==> src/rtl/silife_grid_reader.sv <==
// -----------------------------------------------------------------------------
// silife_grid_reader
//
// Snapshot readout engine for the SiLife cell array. On an accepted start the
// `out` bit of every cell is frozen in a single clock edge. The frozen image is
// then streamed row by row as bytes over a valid/ready interface while the live
// grid keeps evolving.
//
// Each row occupies ceil(WIDTH/8) bytes. Bit i of a byte is column
// (chunk*8 + i) of its row. Columns past WIDTH in the last chunk of a row read
// as zero.
//
// Ports:
//   clk        rising-edge clock
//   reset      asynchronous, active-low reset; clears all state
//   start      snapshot request, honoured only while idle
//   cells      live cell states, bit index = row*WIDTH + col
//   busy       high while a frame is being streamed
//   out_valid  out_data holds a byte
//   out_ready  sink accepts the byte this cycle
//   out_data   eight packed cell bits
//   out_last   marks the final byte of a frame
// -----------------------------------------------------------------------------
module silife_grid_reader #(
    parameter int WIDTH  = 8,
    parameter int HEIGHT = 8
) (
    input  logic                      clk,
    input  logic                      reset,
    input  logic                      start,
    input  logic [WIDTH*HEIGHT-1:0]   cells,
    output logic                      busy,
    output logic                      out_valid,
    input  logic                      out_ready,
    output logic [7:0]                out_data,
    output logic                      out_last
);

    localparam int BPR    = (WIDTH + 7) / 8;
    localparam int NBYTES = HEIGHT * BPR;
    localparam int KW     = (NBYTES > 1) ? $clog2(NBYTES) : 1;
    localparam logic [KW-1:0] LAST_K = KW'(NBYTES - 1);

    typedef enum logic {
        IDLE = 1'b0,
        SEND = 1'b1
    } state_t;

    state_t          state_reg;
    logic [KW-1:0]   k_reg;
    logic [7:0]      snapshot_reg [NBYTES];
    logic            armed_reg;
    logic            busy_reg;
    logic            out_valid_reg;
    logic            out_last_reg;

    // Live cells re-laid out so that every row starts on a byte boundary.
    // Padding columns are tied to zero, so the stored snapshot is already in
    // the exact byte order that is streamed.
    logic [NBYTES*8-1:0] cells_padded;

    genvar gi, gj;
    generate
        for (gi = 0; gi < HEIGHT; gi++) begin : g_row
            for (gj = 0; gj < BPR * 8; gj++) begin : g_col
                if (gj < WIDTH) begin : g_live
                    assign cells_padded[gi*BPR*8 + gj] = cells[gi*WIDTH + gj];
                end else begin : g_pad
                    assign cells_padded[gi*BPR*8 + gj] = 1'b0;
                end
            end
        end
    endgenerate

    always_ff @(posedge clk or negedge reset) begin
        if (!reset) begin
            state_reg     <= IDLE;
            k_reg         <= '0;
            armed_reg     <= 1'b0;
            busy_reg      <= 1'b0;
            out_valid_reg <= 1'b0;
            out_last_reg  <= 1'b0;
            for (int j = 0; j < NBYTES; j++) begin
                snapshot_reg[j] <= 8'h00;
            end
        end else begin
            // armed_reg keeps a start that coincides with the first edge after
            // reset release from being honoured.
            armed_reg <= 1'b1;
            case (state_reg)
                IDLE: begin
                    if (start && armed_reg) begin
                        for (int j = 0; j < NBYTES; j++) begin
                            snapshot_reg[j] <= cells_padded[j*8 +: 8];
                        end
                        k_reg         <= '0;
                        state_reg     <= SEND;
                        busy_reg      <= 1'b1;
                        out_valid_reg <= 1'b1;
                        out_last_reg  <= (NBYTES == 1);
                    end
                end
                SEND: begin
                    // start is deliberately not looked at here: it is neither
                    // honoured nor remembered while a frame is in flight.
                    if (out_ready) begin
                        if (k_reg == LAST_K) begin
                            state_reg     <= IDLE;
                            busy_reg      <= 1'b0;
                            out_valid_reg <= 1'b0;
                            out_last_reg  <= 1'b0;
                        end else begin
                            k_reg        <= k_reg + KW'(1);
                            out_last_reg <= ((k_reg + KW'(1)) == LAST_K);
                        end
                    end
                end
                default: begin
                    state_reg     <= IDLE;
                    busy_reg      <= 1'b0;
                    out_valid_reg <= 1'b0;
                    out_last_reg  <= 1'b0;
                end
            endcase
        end
    end

    assign busy      = busy_reg;
    assign out_valid = out_valid_reg;
    assign out_last  = out_last_reg;
    // Decoded only from registers; forced to zero whenever no byte is offered,
    // which also makes it drop to zero the moment reset is asserted.
    assign out_data  = out_valid_reg ? snapshot_reg[k_reg] : 8'h00;

endmodule

==> config.mk <==
export PLATFORM = ihp-sg13g2
export DESIGN_NAME = silife_grid_reader
export DESIGN_NICKNAME = d
export VERILOG_FILES = /design/src/rtl/silife_grid_reader.sv
export SDC_FILE = /design/constraint.sdc
export NUM_CORES = 1
export LEC_CHECK = 0
export BUFFER_PORTS_ARGS = -buffer_cell sg13g2_buf_4
export CAP_MARGIN = 25
export CORE_UTILIZATION = 54
export CTS_CLUSTER_DIAMETER = 120
export DETAILED_ROUTE_END_ITERATION = 8
export PLACE_DENSITY = 0.87
export REMOVE_ABC_BUFFERS = 1
export SYNTH_ARGS = -nofsm -noshare
export SYNTH_HDL_FRONTEND = slang
export SYNTH_SLANG_ARGS = --single-unit
==> constraint.sdc <==
create_clock -name clk -period 1.2 [get_ports clk]
set_input_delay 0.24 -clock clk [delete_from_list [all_inputs] [get_ports clk]]
set_output_delay 0.24 -clock clk [all_outputs]
set_load 0.05 [all_outputs]
==> flow_summary.toml, run 1 <==
[flow_run]
maxCapViolCount = 0

[placed_design]
dp_hpwl_um = 7930
place.gp.congestion = 0.511
dp_cells = 309
numPortBuffers = 78

[setup_path]
critPathSlowestCell = "mux4_1"
path_common_cell = "buf_4"
crit_type = "reg -> out"
slowest_delay_ns = 0.23
crit_chain = "buf_4 > mux4_1 > mux2_1 > and2_1 > buf_4"
arrival_ns = 1.20
worst_setup_path_start_kind = "register"
end_kind = "output port"
critPathMaxFanout = 6
required_ns = 0.96

[floorplanning]
taps = 0
die_area_mm2 = 0.0199
die_w_um = 141
ios = 79
coreArea_mm2 = 0.0108
start_util_pct = 56.3
fp.dieH_um = 141
rows = 27

[drt]
viasPerCell = 5.82
wire_per_inst_um = 29.6
drt_wl_total_um = 10100
first_pass_iters = 5
drtAntennaViolNets = 0
num_vias = 1979
drt_iter0_markers = 81
drc_errors = 0

[sta]
drv_fanout = 1
post-route-period-util_pct = 120
slew_headroom_pct = 91.2
worstMarginPinSlew_ns = 0.220
rsz0062_at_grt = "yes"
setup_violations = 8
worst_slack_ns = -0.239
skew_ns = 0.00438
max_freq_ghz = 0.695
period_needed_ns = 1.44
drv_slew = 0
hold_viol = 0

[clock_network]
cts-root-buf = "buf_4"
h-tree-depth = 4
cts_max_path_buffers = 2
cts.reportedPaths.clkPinSlew_ns = 0.03
cts_inserted_buffers = 17
cts_tree = "built"
cts.sinks = 71
clock_latency_ns = 0.33
cts_hold_repair.buffers = 0

[grt]
overflow = 0
grt_pass1_wl_um = 15700
antenna_found_initial = 0
grt_pass1_vias = 2209
grt_max_degree = 17
grt_use_total_pct = 7.42

[layout]
fin_cells = 340
diodes = 0
layout-drive-gt1-share_pct = 33.5
final_core_util_pct = 71.6
nets = 401
largest_reg_flops = 64
area_growth_pct = 27.3

[hold_path]
hp-class = "in -> reg"

[synthesis]
yosys_warnings = 1
ys_seq_area_share_pct = 57.3
syn_area_mm2 = 0.00607
synth.distinct_cells = 22
syn_area_per_cell_um2 = 29.2
ys_seq_elements = 71
syn_inst = 208

[pwr]
irDropWorstVdd_v = 0.0124
p_leak_nw = 267
p_per_area_mw_per_mm2 = 1380
power_mw = 10.7

[outcome]
violations = "fanout limit, setup timing"
status = "finished with violations"
timing repair:
action                                  4_1_cts  5_1_grt
endpoints found under the setup margin        8        8
setup buffers                                 4        1
gates resized for setup                       6        1
pin swaps                                     0        0
layout make-up:
type                    instances  area (µm²)
clock buffers                  17         392
fillers                       437        3060
repair buffers                121        1570
clock inverters                 9        49.0
flip-flops and latches         71        3480
inverters                       3        16.3
multi-input cells             118        2200
tie cells                       1        7.26
metal layers:
layer | part of all wire (%) | vias up | wire length [µm] | GRT usage [%]
Metal5 | 0.55 | - | 55 | 0
Metal4 | 0.73 | 2 | 74 | 0
Metal3 | 43 | 19 | 4320 | 11.4
Metal2 | 56 | 866 | 5630 | 19.1
Metal1 | - | 1092 | - | -
cells by family after synthesis:
logic type | Yosys count | synth area share [%]
multiplexers | 88 | 31.6
flip-flops | 71 | 57.3
AND/OR/NAND/NOR | 22 | 3.17
buffers and inverters | 18 | 6.34
AO/OA/AOI/OAI | 6 | 0.957
XOR/XNOR | 2 | 0.479
other | 1 | 0.120
power breakdown:
group / internal [mW] / switching, mW
logic: 2.29 / 1.48
registers: 4.79 / 0.448
clock network: 1.03 / 0.644
total: 8.11 / 2.57
path summary, 6_finish.rpt:
kind	slack, ns	from	cells after the start	end
worst min-delay path	0.1	cells[50]	2	snapshot_reg[10]
worst max register to register	0.18	state_reg	4	snapshot_reg[61]
min in group asynchronous	0.24	reset	2	snapshot_reg[20]
worst min register to register	0.30	out_last	2	out_last
worst max-delay path	-0.24	k_reg[0]	5	out_data[1]
max in group asynchronous	0.58	reset	4	snapshot_reg[9]
through the flow:
step | setup slack, ns | setup TNS, ns | area [µm²] | hold slack [ns]
finish | -0.239 | -1.74 | 7720 | 0.0951
CTS | -0.258 | -1.88 | 7700 | 0.0857
floorplan | -1.64 | -116.31 | 5700 | 0.299
detailed placement | 0.0396 | 0 | 7190 | 0.290
global route | -0.317 | -2.41 | 7720 | 0.0559
global placement | 0.0677 | 0 | 7180 | 0.292
worst max-delay path: cells and delay by family, from the launching register on:
kind | cells | cell delay (ns)
AND/OR/NAND/NOR | 1 | 0.08
multiplexers | 2 | 0.34
buffers and inverters | 2 | 0.23
flip-flops | 1 | 0.22
cells in the final DEF (no fill, tap or decap), drive strengths merged:
master,count
a21o,1
nand3,2
xor2,1
nand3b,1
xnor2,1
o21ai,4
a21oi,1
nand2b,1
dfrbpq,71
buf,138
nor2,2
or2,1
tiehi,1
mux4,16
nand4,1
mux2,72
and2,9
nand2,5
inv,12
synth_stat cells (all sizes together):
library cell  number  area share, %
xnor2              1           0.24
nand3b             1           0.21
nor2               2           0.24
a21o               1           0.21
mux4              16             10
nand4              1           0.18
nand2b             1           0.15
dfrbpq            71             57
or2                1           0.15
mux2              72             22
xor2               1           0.24
a21oi              1           0.15
nand2              5           0.60
inv                3           0.27
o21ai              4           0.60
and2               9            1.3
buf               15            6.1
tiehi              1           0.12
nand3              2           0.30
(Power assumes the default switching activity.)
==> run 2, diff against run 1 <==
--- a/config.mk
+++ b/config.mk
@@ -5,12 +5,15 @@
 export SDC_FILE = /design/constraint.sdc
 export NUM_CORES = 1
 export LEC_CHECK = 0
+export ABC_CLOCK_PERIOD_IN_PS = 1200
 export BUFFER_PORTS_ARGS = -buffer_cell sg13g2_buf_4
 export CAP_MARGIN = 25
-export CORE_UTILIZATION = 54
+export CELL_PAD_IN_SITES_DETAIL_PLACEMENT = 1
+export CELL_PAD_IN_SITES_GLOBAL_PLACEMENT = 1
+export CORE_UTILIZATION = 40
 export CTS_CLUSTER_DIAMETER = 120
 export DETAILED_ROUTE_END_ITERATION = 8
-export PLACE_DENSITY = 0.87
+export PLACE_DENSITY = 0.78
 export REMOVE_ABC_BUFFERS = 1
 export SYNTH_ARGS = -nofsm -noshare
 export SYNTH_HDL_FRONTEND = slang
==> flow_summary.toml, run 2 (synthesis gave the netlist of run 1 again) <==
[setup_path]
rr_endpoint = "snapshot_reg[59]"
required_ns = 0.96
slowest_delay_ns = 0.23
reg2reg_from = "state_reg"
reg2regPathDepth = 4
crit_type = "reg -> out"
r2r_slack_ns = 0.18
crit_chain = "buf_8 > mux4_1 > mux2_1 > and2_1 > buf_4"
worst_setup_path_start_kind = "register"
crit_family = "multiplexers"
arrival_ns = 1.18
critPathMaxFanout = 6
critPathSlowestCell = "mux4_1"
end_kind = "output port"
critPathBufInv = 2

[floorplanning]
ios = 79
coreArea_mm2 = 0.0149
rows = 32
die_area_mm2 = 0.0250
die_w_um = 158
fp.dieH_um = 158
start_util_pct = 40.8
taps = 0

[grt]
busiest_layer = "Metal2"
gr-usage-metal2_pct = 14.9
grt_pass1_wl_um = 16100
overflow = 0
grt_max_degree = 17
antenna_found_initial = 0
grt_pass1_vias = 2310
use_metal4_pct = 0
use_metal3_pct = 9.83
grt_use_total_pct = 6.04

[clock_network]
h-tree-depth = 4
cts_tree = "built"
cts.sinks = 71
cts_hold_repair.buffers = 0
cts.reportedPaths.clkPinSlew_ns = 0.03
cts_max_path_buffers = 2
clock_latency_ns = 0.33
cts_inserted_buffers = 17
cts-root-buf = "buf_4"

[hold_path]
min_to = "snapshot_reg[9]"
hp-class = "in -> reg"
min_path_cells = 2
holdCritStartpoint = "cells[49]"

[drt]
drt_wl_total_um = 10500
viasPerCell = 5.68
drt_iter0_markers = 71
first_pass_iters = 4
drtAntennaViolNets = 0
wire_per_inst_um = 30.7
num_vias = 1944
drc_errors = 0

[layout]
nets = 403
area_growth_pct = 27.9
num-fill-cells = 872
layout_commonest_cell = "buf_4"
largest_reg_flops = 64
final_cell_mix = "buf_4, mux2_1, dfrbpq_1"
layout-drive-gt1-share_pct = 33.0
diodes = 0

[pwr]
p_sw_share_pct = 24.2
p_int_mw = 8.16
p_comb_share_pct = 35.7
p_per_area_mw_per_mm2 = 1390
p_sw_mw = 2.61
irDropWorstVdd_v = 0.0142
p_leak_nw = 485
pwr-share-clk_pct = 15.5
power_frac_seq_pct = 48.8
power_mw = 10.8

[sta]
post-route-period-util_pct = 118
rsz0062_at_grt = "yes"
drv_fanout = 1
hold_viol = 0
slew_headroom_pct = 91.1
period_needed_ns = 1.42
skew_ns = 0.00407
max_freq_ghz = 0.706
hold_ws_ns = 0.0986
worstMarginPinSlew_ns = 0.224
setup_violations = 8
worst_slack_ns = -0.217
drv_slew = 0

[flow_run]
maxCapViolCount = 0

[placed_design]
place.gp.congestion = 0.491
dp_hpwl_um = 8250
place_ws_ns = 0.0524
numPortBuffers = 78

[outcome]
violations = "fanout limit, setup timing"
status = "finished with violations"
run 2: cell count changes in the layout (fill, tap and decap cells not counted), sizes merged:
cell  before  now
buf      138  140
run 2: layout make-up:
class	count	area [µm²]	share of cell area, %
tie cells	1	7.26	0.0935
clock buffers	17	392	5.05
multi-input cells	118	2200	28.3
flip-flops and latches	71	3480	44.9
inverters	3	16.3	0.210
clock inverters	9	49.0	0.631
repair buffers	123	1610	20.8
run 2: worst max-delay path by stage:
stage,startpoint,to,depth (start not counted)
after floorplan,start,snapshot_reg[0],2
after global placement,k_reg[0],out_data[5],5
after detailed placement,k_reg[0],out_data[0],5
after CTS,k_reg[0],out_data[0],5
after global routing,k_reg[0],out_data[5],5
final,k_reg[0],out_data[5],5
run 2: power by group through the flow:
| stage | clock network (mW) | registers, mW | logic (mW) |
|---|---|---|---|
| after detailed placement | 0 | 5.30 | 3.70 |
| after floorplan | 0 | 5.33 | 2.54 |
| after global placement | 0 | 5.28 | 3.66 |
| final | 1.66 | 5.26 | 3.84 |
| after global routing | 1.80 | 5.38 | 4.11 |
| after CTS | 1.70 | 5.28 | 3.84 |
run 2: routing by layer:
metal	wire length (µm)	vias to the layer above	part of all wire, %
Metal1	-	1099	-
Metal2	5850	842	56
Metal3	4610	3	44
Metal4	27	0	0.26
Metal5	0	-	0
run 2: through the flow:
stage	TNS (ns)	std cells	area [µm²]	utilization, %
2_1_floorplan	-116.31	193	5700	-
3_3_place_gp	0	310	7230	48.7
3_5_place_dp	0	310	7230	48.7
4_1_cts	-1.90	340	7730	52.0
5_1_grt	-2.35	342	7760	52.2
6_report	-1.67	342	7760	52.2
run 2: repair_timing:
item | CTS | global route
gates resized for setup | 7 | 3
endpoints found under the setup margin | 8 | 10
setup buffers | 4 | 2
